==> src/rtl/shift_arbiter_ctrl_pkg.sv <==
// rtl/shift_arbiter_ctrl_pkg.sv - shared encodings and helpers for the shift arbiter controller
package shift_arbiter_ctrl_pkg;

   localparam logic [1:0] OP_SRL  = 2'b00;
   localparam logic [1:0] OP_SRA  = 2'b01;
   localparam logic [1:0] OP_SLL  = 2'b10;
   localparam logic [1:0] OP_RSVD = 2'b11;

   localparam logic ST_EMPTY = 1'b0;
   localparam logic ST_FULL  = 1'b1;

   localparam logic [31:0] ALL_ONES = 32'hFFFF_FFFF;

   typedef enum logic {
      S_EMPTY = ST_EMPTY,
      S_FULL  = ST_FULL
   } state_t;

   function automatic logic [31:0] bitrev(input logic [31:0] d);
      logic [31:0] r;
      for (int i = 0; i < 32; i++) begin
         r[i] = d[31-i];
      end
      return r;
   endfunction

endpackage

==> src/rtl/barrel_shifter_right.sv <==
// rtl/barrel_shifter_right.sv - 32-bit logical right barrel shifter, five log stages
module barrel_shifter_right (
   input  logic [31:0] data,
   input  logic [4:0]  amt,
   output logic [31:0] result
);

   logic [31:0] s1, s2, s3, s4;

   assign s1     = amt[0] ? {1'b0,  data[31:1]} : data;
   assign s2     = amt[1] ? {2'b0,  s1[31:2]}   : s1;
   assign s3     = amt[2] ? {4'b0,  s2[31:4]}   : s2;
   assign s4     = amt[3] ? {8'b0,  s3[31:8]}   : s3;
   assign result = amt[4] ? {16'b0, s4[31:16]}  : s4;

endmodule

==> src/rtl/shift_arbiter_ctrl_shift_op_mapper.sv <==
// rtl/shift_arbiter_ctrl_shift_op_mapper.sv - maps SRL/SRA/SLL onto the right-only shifter
module shift_op_mapper
   import shift_arbiter_ctrl_pkg::*;
(
   input  logic [31:0] data,
   input  logic [4:0]  amt,
   input  logic [1:0]  op,
   output logic [31:0] result
);

   logic [31:0] sh_in;
   logic [31:0] sh_out;
   logic [31:0] fill;

   // Left shifts ride the right shifter by reversing bits on both sides.
   assign sh_in = (op == OP_SLL) ? bitrev(data) : data;

   barrel_shifter_right u_shifter (
      .data   (sh_in),
      .amt    (amt),
      .result (sh_out)
   );

   assign fill = data[31] ? ~(ALL_ONES >> amt) : 32'h0;

   always_comb begin
      result = data;
      case (op)
         OP_SRL:  result = sh_out;
         OP_SRA:  result = sh_out | fill;
         OP_SLL:  result = bitrev(sh_out);
         default: result = data;
      endcase
   end

endmodule

==> src/rtl/shift_arbiter_ctrl.sv <==
// rtl/shift_arbiter_ctrl.sv - round-robin arbiter sharing one shifter, one-entry result stage
module shift_arbiter_ctrl
   import shift_arbiter_ctrl_pkg::*;
#(
   parameter int RR_INIT = 0
) (
   input  logic        clock,
   input  logic        reset,
   input  logic        req0_valid,
   input  logic [31:0] req0_data,
   input  logic [4:0]  req0_amt,
   input  logic [1:0]  req0_op,
   output logic        req0_ready,
   input  logic        req1_valid,
   input  logic [31:0] req1_data,
   input  logic [4:0]  req1_amt,
   input  logic [1:0]  req1_op,
   output logic        req1_ready,
   output logic        res_valid,
   output logic [31:0] res_data,
   output logic        res_id,
   input  logic        res_ready
);

   state_t      state, state_nxt;
   logic        rr_ptr;
   logic        grant;
   logic        can_accept;
   logic        accept;
   logic [31:0] sel_data;
   logic [4:0]  sel_amt;
   logic [1:0]  sel_op;
   logic [31:0] mapped;
   logic [31:0] res_data_q;
   logic        res_id_q;

   always_comb begin
      grant = rr_ptr;
      if (req0_valid && !req1_valid) begin
         grant = 1'b0;
      end else if (req1_valid && !req0_valid) begin
         grant = 1'b1;
      end
   end

   assign sel_data = grant ? req1_data : req0_data;
   assign sel_amt  = grant ? req1_amt  : req0_amt;
   assign sel_op   = grant ? req1_op   : req0_op;

   shift_op_mapper u_mapper (
      .data   (sel_data),
      .amt    (sel_amt),
      .op     (sel_op),
      .result (mapped)
   );

   // No handshake is offered while reset is asserted.
   always_comb begin
      state_nxt  = state;
      can_accept = !reset && ((state == S_EMPTY) || res_ready);
      req0_ready = can_accept && !grant;
      req1_ready = can_accept && grant;
      accept     = grant ? (req1_valid && req1_ready) : (req0_valid && req0_ready);
      case (state)
         S_EMPTY: if (accept) state_nxt = S_FULL;
         S_FULL: begin
            if (accept) begin
               state_nxt = S_FULL;
            end else if (res_ready) begin
               state_nxt = S_EMPTY;
            end
         end
         default: state_nxt = S_EMPTY;
      endcase
   end

   always_ff @(posedge clock) begin
      if (reset) begin
         state <= S_EMPTY;
      end else begin
         state <= state_nxt;
      end
   end

   always_ff @(posedge clock) begin
      if (reset) begin
         res_data_q <= 32'h0;
         res_id_q   <= 1'b0;
         rr_ptr     <= 1'(RR_INIT);
      end else if (accept) begin
         res_data_q <= mapped;
         res_id_q   <= grant;
         rr_ptr     <= ~grant;
      end
   end

   assign res_valid = (state == S_FULL);
   assign res_data  = res_data_q;
   assign res_id    = res_id_q;

endmodule

==> config.mk <==
export PLATFORM = asap7
export DESIGN_NAME = shift_arbiter_ctrl
export DESIGN_NICKNAME = d
export VERILOG_FILES = /design/src/rtl/shift_arbiter_ctrl_pkg.sv /design/src/rtl/barrel_shifter_right.sv /design/src/rtl/shift_arbiter_ctrl_shift_op_mapper.sv /design/src/rtl/shift_arbiter_ctrl.sv
export SDC_FILE = /design/constraint.sdc
export NUM_CORES = 1
export LEC_CHECK = 0
export BUFFER_PORTS_ARGS = -buffer_cell BUFx4_ASAP7_75t_R
export CORE_ASPECT_RATIO = 0.6
export CORE_MARGIN = 1.5
export CORE_UTILIZATION = 50
export CORNER = TC
export CTS_BUF_LIST = BUFx2_ASAP7_75t_R BUFx4_ASAP7_75t_R BUFx8_ASAP7_75t_R
export CTS_CLUSTER_DIAMETER = 8
export DETAILED_ROUTE_END_ITERATION = 16
export GPL_ROUTABILITY_DRIVEN = 0
export PLACE_DENSITY = 0.83
export SKIP_LAST_GASP = 1
export SYNTH_ARGS = -nofsm -noshare
export SYNTH_HDL_FRONTEND = slang
export SYNTH_SLANG_ARGS = --single-unit
==> constraint.sdc <==
# times in ps, capacitances in fF
create_clock -name clock -period 730 [get_ports clock]
set_clock_uncertainty 5 [all_clocks]
set_input_delay 73 -clock clock [delete_from_list [all_inputs] [get_ports clock]]
set_output_delay 73 -clock clock [all_outputs]
set_load 0.5 [all_outputs]
; Word level (Yosys, flattened, before mapping)
; Index checks and enable logic that the tools add are counted.
[word_totals]
ff_bits = 35
inputBits = 83
output_inout_bits = 36
elab_cells = 42
[classes]
n_eq_ne = 2
shifts = 1
mux = 18
bitwise_logic = 4
reduce_logical = 13
[ops]
columns = cell, count
row1 = 32-bit two-way mux, 8
row2 = 32-bit case mux with 3 select lines, 1
row3 = 32-bit NOT, 1
row4 = 32-bit bitwise OR, 1
row5 = 32-bit by 5-bit >> shifter with 32-bit output (first input constant), 1
row6 = 1-bit logical AND, 7
row7 = 1-bit two-way mux, 6
row8 = 5-bit two-way mux, 1
row9 = 1-bit zero test, 4
row10 = 2-bit by 1-bit equality test with 1-bit output (second input constant), 1
row11 = 2-bit equality test (second input constant), 1
row12 = 2-bit zero test, 1
row13 = 2-bit two-way mux, 1
row14 = 1-bit NOT, 2
row15 = 1-bit case mux with 2 select lines, 1
row16 = 1-bit logical OR, 1

; Longest topological paths before layout
; Gate-level depths: netlist of run 1.
[logic_depth]
ltp_word = 14
ltp_mapped = 14
depth_no_buf = 11

; Cells and area by module
; A second synthesis of run 1 with hierarchy kept.
[unflattened]
cells_unflattened = 801
hier_area_um2 = 84.520
[by_module_without_submodules]
columns = mod, instances, cells_each, area_each_um2, seq_area_each_um2
row1 = shift_arbiter_ctrl, 1, 249, 29.116, 10.206
row2 = barrel_shifter_right, 1, 277, 28.898, 0.000
row3 = shift_op_mapper, 1, 275, 26.506, 0.000

; Worst setup path before layout of run 1
; Ideal clock, no wire load.
[synth_path]
path_type = register to register
startpoint = register rr_ptr
endpoint = register res_data_q[7] (netlist: res_data[7])
setup_ps = 6.8
t_arrival_ps = 496.4
required_ps = 718.2
slack_ps = 221.8
path_stages_with_launch = 14
path_buffers = 2
period_less_slack_ps = 508.2
cell_sequence = DFFHQNx1 > INVx3 > MAJx2 > BUFx6f > AOI211x1 > BUFx2 > OA211x2 > OR4x1 > AO22x1 > AO221x1 > AO21x1 > OR3x1 > AO32x1 > OA211x2
[synth_via]
elab_chain_cells = 12
word_cells_on_any_way = 25
cone_classes = 2 x eq/ne / 1 x shift / 14 x mux / 2 x bitwise / 6 x reduce/logical
[synth_lines]
columns = item, line
row1 = "start, declared", shift_arbiter_ctrl.sv:26  ; logic rr_ptr;
row2 = "start signal, assigned", shift_arbiter_ctrl.sv:89  ; rr_ptr <= 1'(RR_INIT);
row3 = "start signal, assigned", shift_arbiter_ctrl.sv:93  ; rr_ptr <= ~grant;
row4 = 1-bit two-way mux *, shift_arbiter_ctrl.sv:41  ; end else if (req1_valid && !req0_valid) begin
row5 = 1-bit two-way mux *, shift_arbiter_ctrl.sv:39  ; if (req0_valid && !req1_valid) begin
row6 = 2-bit two-way mux, shift_arbiter_ctrl.sv:48  ; assign sel_op = grant ? req1_op : req0_op;
row7 = 2-bit equality test, "shift_arbiter_ctrl_shift_op_mapper.sv:16, shift_arbiter_ctrl_shift_op_mapper.sv:28"
row8 = 32-bit two-way mux, shift_arbiter_ctrl_shift_op_mapper.sv:16  ; assign sh_in = (op == OP_SLL) ? bitrev(data) : data;
row9 = 32-bit two-way mux, barrel_shifter_right.sv:10  ; assign s1 = amt[0] ? {1'b0, data[31:1]} : data;
row10 = 32-bit two-way mux, barrel_shifter_right.sv:11  ; assign s2 = amt[1] ? {2'b0, s1[31:2]} : s1;
row11 = 32-bit two-way mux, barrel_shifter_right.sv:12  ; assign s3 = amt[2] ? {4'b0, s2[31:4]} : s2;
row12 = 32-bit two-way mux, barrel_shifter_right.sv:13  ; assign s4 = amt[3] ? {8'b0, s3[31:8]} : s3;
row13 = 32-bit two-way mux, barrel_shifter_right.sv:14  ; assign result = amt[4] ? {16'b0, s4[31:16]} : s4;
row14 = 32-bit bitwise OR, shift_arbiter_ctrl_shift_op_mapper.sv:30  ; OP_SRA: result = sh_out | fill;
row15 = 32-bit case mux with 3 select lines, shift_arbiter_ctrl_shift_op_mapper.sv:28  ; case (op)
row16 = "end signal, assigned", shift_arbiter_ctrl.sv:91  ; res_data_q <= mapped;
row17 = "end, declared", shift_arbiter_ctrl.sv:34  ; logic [31:0] res_data_q;
; Mark *: on every way between the ends. The rest lies on a longest branch, timed or not.
; A chain may end at the register's enable or synchronous reset.

; Worst setup path in the final report of run 1
[layout_path]
startpoint = register rr_ptr
endpoint = register res_data_q[8] (netlist: res_data[8])
; The elaborated chain is that of the path after synthesis.

==> results.yml, run 1 <==
sta:
  setup_violations: 0
  timing.final.crit_share_pct: 85.75
  rsz0062_at_grt: "no"
  max_freq_ghz: 1.598
  drv_slew: 0
  fin_crit_ps: 625.9
  holdWs_ps: 34.05
  worstMarginPinSlew_ps: 162.3
  finalSetupTns_ps: 0
  slew_headroom_pct: 49.29
  finalHoldViolCount: 0
hold_path:
  whs_path_depth: 2
  hp-class: "in -> reg"
  worstHoldStart: "reset"
  worstHoldEndpoint: "res_data[2]"
logic_synthesis:
  synth.distinct_cells: 39
  synth_xor_xnor_area_share_pct: 0
  synth_compound_area_share_pct: 45.84
  syn-num-nets: 1026
  seq_area_frac_synth_pct: 10.02
  syn-instance-count: 943
  synth_simple_gate_area_share_pct: 33.72
  async_flop_share_pct: 0
  synth_comb_area_leader: "compound AO/OA/AOI/OAI gates"
  ys_ff_latch: 35
  yosysWarnings: 1
  netlist_area_sq_um: 101.9
  ys.flop_type: "DFFHQNx1"
  yosys.area_share.adder_pct: 0.2576
  avgSynthCellArea_sq_um: 0.1080
floorplan:
  ios: 119
  dieHeight_um: 14.06
  die_width_um: 21.43
  fp.coreArea_sq_um: 198.9
  dieArea_sq_um: 301.2
  initial_core_util_pct: 51.22
  rows: 40
critical_path:
  max_stage_delay_ps: 75
  regToRegSetupSlack_ps: 104
  r2r-start: "rr_ptr"
  worstPathRequired_ps: 777
  crit_type: "reg -> reg"
  endpoint_kind: "flip-flop"
  startpoint_type: "flip-flop"
  critPathMaxFanout: 82
  cp.arrival_ps: 673
  path_cells: "INVx3 > MAJx2 > AOI211x1 > BUFx6f > AND5x1 > OR4x1 > OA22x2 > OA211x2 > AO21x1 > AO22x1 > OR4x1 > OA211x2"
  cp.depth: 12
  cpLargestDelayFamily: "compound AO/OA/AOI/OAI gates"
  rr_worst_depth: 12
  critPathSlowestCell: "MAJx2"
  cp-startpoint: "rr_ptr"
  critPathBufInv: 2
  r2r_end: "res_data[8]"
power_and_ir_drop:
  power_frac_seq_pct: 15.8
  p_int_mw: 0.2445
  power_frac_clock_pct: 7.6
  switching_power_mw: 0.2168
  p_comb_share_pct: 76.6
  power_leakage_nw: 91.13
  power.density_nw_per_um2: 4136
  p_sw_share_pct: 46.99
  ir_worst_vdd_mv: 1.320
cts:
  cts_resized: 0
  root_buffer: "BUFx4"
  cts.path.max_buffers: 2
  cts_tree: "done"
  clk_latency_ps: 58
  postCtsSetupBuffers: 0
  clkSlewWorstSetupHoldPaths_ps: 24
  cts-buffers-inserted: 5
  cts_max_level: 2
  cts.sinks: 35
  ctsHoldBuffers: 0
global_routing:
  use_m3_pct: 21.14
  grt.total_usage_pct: 13.27
  grt_max_degree: 83
  globalRoute.totalOverflow: 0
  grt_pass1_vias: 8753
  use_m4_pct: 10.22
  grt_pass1_wl_um: 5060
  grtUsagem2_pct: 30.70
  globalRoute.busiestLayer: "M2"
outcome:
  status: "complete, no violations"
drt:
  via_count: 10830
  wl_per_cell_um: 3.294
  drtIter0Drc: 640
  routed_wl_um: 3525
  routed_via_density: 10.12
  drt_first_pass_iters: 4
  drt_drc_violations_left: 0
  ant_nets: 0
cells_and_area:
  areaGrowthSynthToFinish_pct: 9.518
  final_cell_mix: "BUFx4, OA211x2, AO21x1, OR3x1, INVx1"
  final_common_cell: "BUFx4"
  fin_area_sq_um: 111.6
  drive_gt1_share_pct: 42.63
  final_nets: 1072
  diodes: 0
placed_design:
  port_buffers: 118
  dp_hpwl_um: 2682
  placed_area_sq_um: 110.8
flow_run:
  cap_violations: 0
power by group through the flow:
stage          Combinational, mW  Clock [mW]  Sequential [mW]
2_1_floorplan              0.276           0           0.0754
3_5_place_dp               0.340           0           0.0755
3_3_place_gp               0.339           0           0.0753
4_1_cts                    0.341      0.0350           0.0731
5_1_grt                    0.359      0.0368           0.0735
6_report                   0.353      0.0350           0.0730
worst reg2reg max path, delay by kind of cell (launching register included):
family / cells / stage delay (ps)
compound gates: 6 / 224
fa+ha+maj: 1 / 81
buf+inv: 2 / 94
flops: 1 / 63
simple gates: 3 / 154
synth_stat cells (4+ instances only):
cell | count | share of area, %
BUFx2 | 99 | 7.1
OA211x2 | 83 | 9.5
AO21x1 | 79 | 6.8
OR3x1 | 65 | 5.6
INVx1 | 63 | 2.7
AND2x2 | 58 | 5.0
AND3x1 | 54 | 4.6
OA21x2 | 47 | 4.7
NAND2x1 | 44 | 3.8
AND4x1 | 39 | 3.9
OR2x2 | 39 | 3.3
DFFHQNx1 | 35 | 10
AO221x1 | 31 | 4.4
OR4x1 | 26 | 2.6
AO211x2 | 24 | 5.5
AO32x1 | 24 | 2.7
AOI211x1 | 17 | 2.9
AND5x1 | 16 | 1.8
AO22x1 | 16 | 2.1
AOI21x1 | 16 | 1.8
NOR2x1 | 14 | 1.2
NAND3x1 | 9 | 1.4
OAI21x1 | 9 | 1.0
OA22x2 | 8 | 1.1
AOI22x1 | 6 | 0.86
AO33x2 | 4 | 0.57
layer usage:
metal  vias up  wire, um  share of wire [%]
M1        3733         -                  -
M2        5298      1038                 29
M3        1521      1379                 39
M4         228       907                 26
M5          43       163                4.6
M6           4        30               0.85
M7           -         5               0.14
logic make-up (layout without fill, tap and decap cells):
| kind of cell | count (synthesis) | in the layout |
|---|---|---|
| buffers and inverters | 166 | 213 |
| and+or+nand+nor | 367 | 367 |
| adders and majority gates | 2 | 2 |
| DFF | 35 | 35 |
| AOI/OAI and AO/OA | 373 | 373 |
layout make-up:
cell class                      count  area (sq um)
Fill cell                        1057         87.31
Clock buffer                        6        0.5832
Sequential cell                    35         10.21
Multi-Input combinational cell    742         81.31
Timing Repair Buffer              140         14.08
Inverter                           65         2.901
Tap cell                           80         2.333
Clock inverter                      2        0.1458
flip-flops by register name (all words and copies together), names as in the netlist:
signal and flops:
rr_ptr 1, res_id 1, res_data 32, res_valid 1
worst max path at each step:
stage / to / slack (ps)
2_1_floorplan: res_data[7] / 222
6_report: res_data[8] / 104
4_1_cts: res_data[8] / 121
5_1_grt: res_data[8] / 97
3_5_place_dp: res_data[8] / 81
3_3_place_gp: res_data[8] / 91
metrics by stage:
| step | power, mW | utilization [%] | worst slack, ps | cells |
|---|---|---|---|---|
| after CTS | 0.4494 | 56.10 | 120.6 | 1070 |
| after detailed placement | 0.4159 | 55.73 | 80.61 | 1062 |
| after global placement | 0.4142 | 55.73 | 90.65 | 1062 |
| after floorplan | 0.3516 | - | 221.8 | 943 |
| final | 0.4614 | 56.10 | 104.1 | 1070 |
| after global routing | 0.4691 | 56.10 | 96.74 | 1070 |
Note: power is estimated with default switching activity, not from simulation.
==> run 2: changes to the inputs <==
--- a/config.mk
+++ b/config.mk
@@ -8,13 +8,13 @@
 export BUFFER_PORTS_ARGS = -buffer_cell BUFx4_ASAP7_75t_R
 export CORE_ASPECT_RATIO = 0.6
 export CORE_MARGIN = 1.5
-export CORE_UTILIZATION = 50
+export CORE_UTILIZATION = 60
 export CORNER = TC
 export CTS_BUF_LIST = BUFx2_ASAP7_75t_R BUFx4_ASAP7_75t_R BUFx8_ASAP7_75t_R
 export CTS_CLUSTER_DIAMETER = 8
 export DETAILED_ROUTE_END_ITERATION = 16
 export GPL_ROUTABILITY_DRIVEN = 0
-export PLACE_DENSITY = 0.83
+export PLACE_DENSITY = 0.95
 export SKIP_LAST_GASP = 1
 export SYNTH_ARGS = -nofsm -noshare
 export SYNTH_HDL_FRONTEND = slang
==> constraint.sdc (replaced) <==
# times in ps, capacitances in fF
create_clock -name clock -period 612 [get_ports clock]
set_clock_uncertainty 5 [all_clocks]
set_input_delay 61.2 -clock clock [delete_from_list [all_inputs] [get_ports clock]]
set_output_delay 61.2 -clock clock [all_outputs]
set_load 0.5 [all_outputs]
==> results.yml, run 2 (synthesized netlist as in run 1, its figures left out) <==
outcome:
  status: "complete, no violations"
drt:
  routed_via_density: 10.31
  via_count: 11100
  wl_per_cell_um: 3.273
  drtIter0Drc: 571
  routed_wl_um: 3522
  drt_first_pass_iters: 5
  drt_drc_violations_left: 0
  ant_nets: 0
floorplan:
  fp.coreArea_sq_um: 163.2
  dieArea_sq_um: 259.5
  die_width_um: 19.82
  ios: 119
  dieHeight_um: 13.09
  rows: 36
  initial_core_util_pct: 62.41
power_and_ir_drop:
  ir_worst_vdd_mv: 1.720
  power_leakage_nw: 93.85
  power.density_nw_per_um2: 4953
global_routing:
  globalRoute.totalOverflow: 0
  grt_pass1_wl_um: 5058
  grt_pass1_vias: 9104
  grt.total_usage_pct: 15.50
  grt_max_degree: 60
cells_and_area:
  diodes: 0
  multi_input_area_sq_um: 81.31
  drive_gt1_share_pct: 43.43
  finish.utilization_pct: 69.38
  largest_reg_flops: 32
  final_common_cell: "BUFx4"
  n_fill_cell: 835
  areaGrowthSynthToFinish_pct: 11.18
  final_nets: 1086
  regArea_sq_um: 10.21
  final_cell_mix: "BUFx4, OA211x2, AO21x1, OR3x1, INVx1"
critical_path:
  endpoint_kind: "flip-flop"
  startpoint_type: "flip-flop"
  r2r-start: "rr_ptr"
  critPathMaxFanout: 27
  crit_type: "reg -> reg"
  cp.arrival_ps: 623
  r2r_end: "res_data[9]"
  regToRegSetupSlack_ps: 38
  worstPathRequired_ps: 661
  rr_worst_depth: 12
cts:
  postCtsSetupBuffers: 0
  clkSlewWorstSetupHoldPaths_ps: 23
  ctsHoldBuffers: 0
  root_buffer: "BUFx4"
  cts.path.max_buffers: 2
  cts_resized: 0
  cts_max_level: 2
  cts.sinks: 35
  clk_latency_ps: 57
  cts-buffers-inserted: 5
  cts_tree: "done"
sta:
  drv_slew: 0
  timing.final.crit_share_pct: 93.80
  slew_headroom_pct: 33.54
  rsz0062_at_grt: "no"
  finalSetupTns_ps: 0
  holdWs_ps: 23.18
  max_freq_ghz: 1.742
  finalHoldViolCount: 0
  worstMarginPinSlew_ps: 212.7
  setup_violations: 0
  fin_crit_ps: 574.1
hold_path:
  whs_path_depth: 2
  worstHoldEndpoint: "res_data[2]"
  hp-class: "in -> reg"
  worstHoldStart: "reset"
placed_design:
  dp_hpwl_um: 2732
  port_buffers: 118
flow_run:
  cap_violations: 0
==> run 2: cell count changes in the layout (fill, tap and decap cells not counted) <==
cell    delta
BUFx10     +2
BUFx3      +4
BUFx6f     +8
INVx2      +1
INVx3      -2
INVx4      +1
==> run 2: report_power, final <==
| part | leakage, nW | internal (mW) | switching (mW) |
|---|---|---|---|
| combinational | 85.1 | 0.197 | 0.234 |
| clock | 0.819 | 0.0176 | 0.0243 |
| sequential | 7.93 | 0.0834 | 0.00427 |
==> run 2: final cells by class <==
class,count,area share (%)
Multi-Input combinational cell,742,71.79
Timing Repair Buffer,154,14.13
Sequential cell,35,9.011
Inverter,65,2.562
Tap cell,72,1.854
Clock buffer,6,0.5149
Clock inverter,2,0.1287
==> run 2: worst max path at each step <==
stage,from,to,depth (start not counted)
finish,rr_ptr,res_data[9],12
global route,rr_ptr,res_data[9],12
CTS,rr_ptr,res_data[9],12
detailed placement,req1_valid,res_data[8],13
global placement,req1_valid,res_data[8],13
floorplan,rr_ptr,res_data[7],13
==> run 2: metal layers <==
layer / routed length, um / track usage (%) / vias to the layer above
M1: - / - / 3761
M2: 929 / 33.80 / 5318
M3: 1413 / 26.45 / 1671
M4: 961 / 11.83 / 298
M5: 182 / 4.000 / 46
M6: 34 / 0.6388 / 2
M7: 0 / 0 / -
==> run 2: worst max-delay path, cell delays in order, from the launching register on <==
cell and delay, ps:
DFFHQNx1 84, INVx3 14, BUFx3 43, OA211x2 55, OR4x1 70, AND2x2 51
OA21x2 23, AOI211x1 41, AOI21x1 34, AO32x1 42, AO21x1 32, AO32x1 36
OA21x2 25
==> run 2: through the flow <==
stage | std cells | setup slack [ps] | power (mW) | instance area [sq um]
final | 1076 | 37.93 | 0.5609 | 113.3
after global routing | 1076 | 38.25 | 0.5667 | 113.3
after CTS | 1076 | 64.53 | 0.5441 | 113.3
after detailed placement | 1068 | 25.44 | 0.5037 | 112.5
after global placement | 1068 | 30.25 | 0.4991 | 112.5
after floorplan | 943 | 103.8 | 0.4194 | 101.9
==> run 3: changes to the inputs <==
--- a/config.mk
+++ b/config.mk
@@ -14,7 +14,7 @@
 export CTS_CLUSTER_DIAMETER = 8
 export DETAILED_ROUTE_END_ITERATION = 16
 export GPL_ROUTABILITY_DRIVEN = 0
-export PLACE_DENSITY = 0.95
+export PLACE_DENSITY = 0.87
 export SKIP_LAST_GASP = 1
 export SYNTH_ARGS = -nofsm -noshare
 export SYNTH_HDL_FRONTEND = slang
==> constraint.sdc (replaced) <==
# times in ps, capacitances in fF
create_clock -name clock -period 530 [get_ports clock]
set_clock_uncertainty 5 [all_clocks]
set_input_delay 53 -clock clock [delete_from_list [all_inputs] [get_ports clock]]
set_output_delay 53 -clock clock [all_outputs]
set_load 0.5 [all_outputs]
==> results.yml, run 3 (synthesized netlist as in run 1, its figures left out) <==
sta:
  holdWs_ps: 16.67
  setup_violations: 0
  rsz0062_at_grt: "no"
  timing.final.crit_share_pct: 99.63
  drv_slew: 0
  fin_crit_ps: 528.0
  setup_ws_ps: 1.980
  worstMarginPinSlew_ps: 161.0
  finalSetupTns_ps: 0
  max_freq_ghz: 1.894
  finalHoldViolCount: 0
  slew_headroom_pct: 49.67
floorplan:
  dieArea_sq_um: 259.5
  die_width_um: 19.82
  rows: 36
  fp.coreArea_sq_um: 163.2
  initial_core_util_pct: 62.41
  ios: 119
  dieHeight_um: 13.09
global_routing:
  globalRoute.totalOverflow: 0
  grt_pass1_vias: 9449
  grt_pass1_wl_um: 5316
  grt.total_usage_pct: 16.31
  grt_max_degree: 57
drt:
  drt_drc_violations_left: 0
  routed_wl_um: 3645
  ant_nets: 0
  wl_per_cell_um: 3.148
  drtIter0Drc: 585
  routed_via_density: 9.851
  via_count: 11410
  drt_first_pass_iters: 5
cts:
  clk_latency_ps: 56
  root_buffer: "BUFx4"
  cts.path.max_buffers: 2
  cts_tree: "done"
  cts.sinks: 35
  cts-buffers-inserted: 5
  cts_max_level: 2
  clkSlewWorstSetupHoldPaths_ps: 23
critical_path:
  critPathMaxFanout: 31
  crit_type: "reg -> reg"
  endpoint_kind: "flip-flop"
  worstPathRequired_ps: 577
  cp.arrival_ps: 575
  startpoint_type: "flip-flop"
cells_and_area:
  drive_gt1_share_pct: 47.79
  largest_reg_flops: 32
  final_cell_mix: "BUFx4, BUFx3, OA211x2, AO21x1, OR3x1"
  final_common_cell: "BUFx4"
  diodes: 0
  final_nets: 1168
  areaGrowthSynthToFinish_pct: 18.68
  n_fill_cell: 861
  instances_no_fill: 1158
  finish.utilization_pct: 74.06
  fin_area_sq_um: 120.9
outcome:
  status: "complete, no violations"
hold_path:
  hp-class: "in -> reg"
placed_design:
  placed_area_sq_um: 120.1
  dp_slack_ps: -2.306
  dp_hpwl_um: 2907
  port_buffers: 118
  dp.cells: 1150
power_and_ir_drop:
  power_leakage_nw: 103.5
  ir_worst_vdd_mv: 1.838
  power.density_nw_per_um2: 5748
  power.total_mw: 0.6949
flow_run:
  cap_violations: 0
-- run 3: path summary, 6_finish.rpt --
check / start / end / slack, ps / cells after the start
max: rr_ptr / res_data[8] / 2 / 13
min: reset / res_data[2] / 17 / 2
max reg2reg: rr_ptr / res_data[8] / 2 / 13
min reg2reg: res_data[16] / res_data[16] / 59 / 2
-- run 3: layout make-up --
cell class | instances | area [sq um] | area share, %
clock buffer | 6 | 0.5832 | 0.4824
clock inverter | 2 | 0.1458 | 0.1206
tap | 72 | 2.100 | 1.737
sequential | 35 | 10.21 | 8.442
inverter | 65 | 2.901 | 2.400
multi-input combinational | 742 | 81.37 | 67.31
timing repair buffer | 236 | 23.59 | 19.51
-- run 3: timing repair --
action,CTS,global route
hold buffers,0,0
resized for setup,0,2
setup buffers,0,0
setup endpoints to repair,0,2
-- run 3: power by group --
part           total [mW]  internal, mW  leakage (nW)  switching, mW
Combinational       0.546         0.266          94.8          0.280
Sequential          0.101        0.0963          7.93        0.00455
Clock              0.0477        0.0204         0.819         0.0272
Total               0.695         0.383           104          0.312
-- run 3: routing by layer --
layer,global-route usage [%],vias to the layer above,routed length [um]
M1,-,3925,-
M2,38.21,5541,1010
M3,27.74,1661,1442
M4,11.17,239,990
M5,3.008,42,152
M6,0,0,49
M7,0,-,0
-- run 3: worst max-delay path, cell delays in order, from the launching register on --
cell      delay, ps
DFFHQNx1         70
INVx3            17
MAJx2            40
AOI211x1         30
BUFx6f           35
BUFx6f           31
OA211x2          45
OR4x1            48
OA22x2           32
AND4x1           19
AO21x1           27
AO22x1           35
OR4x1            39
OA211x2          37
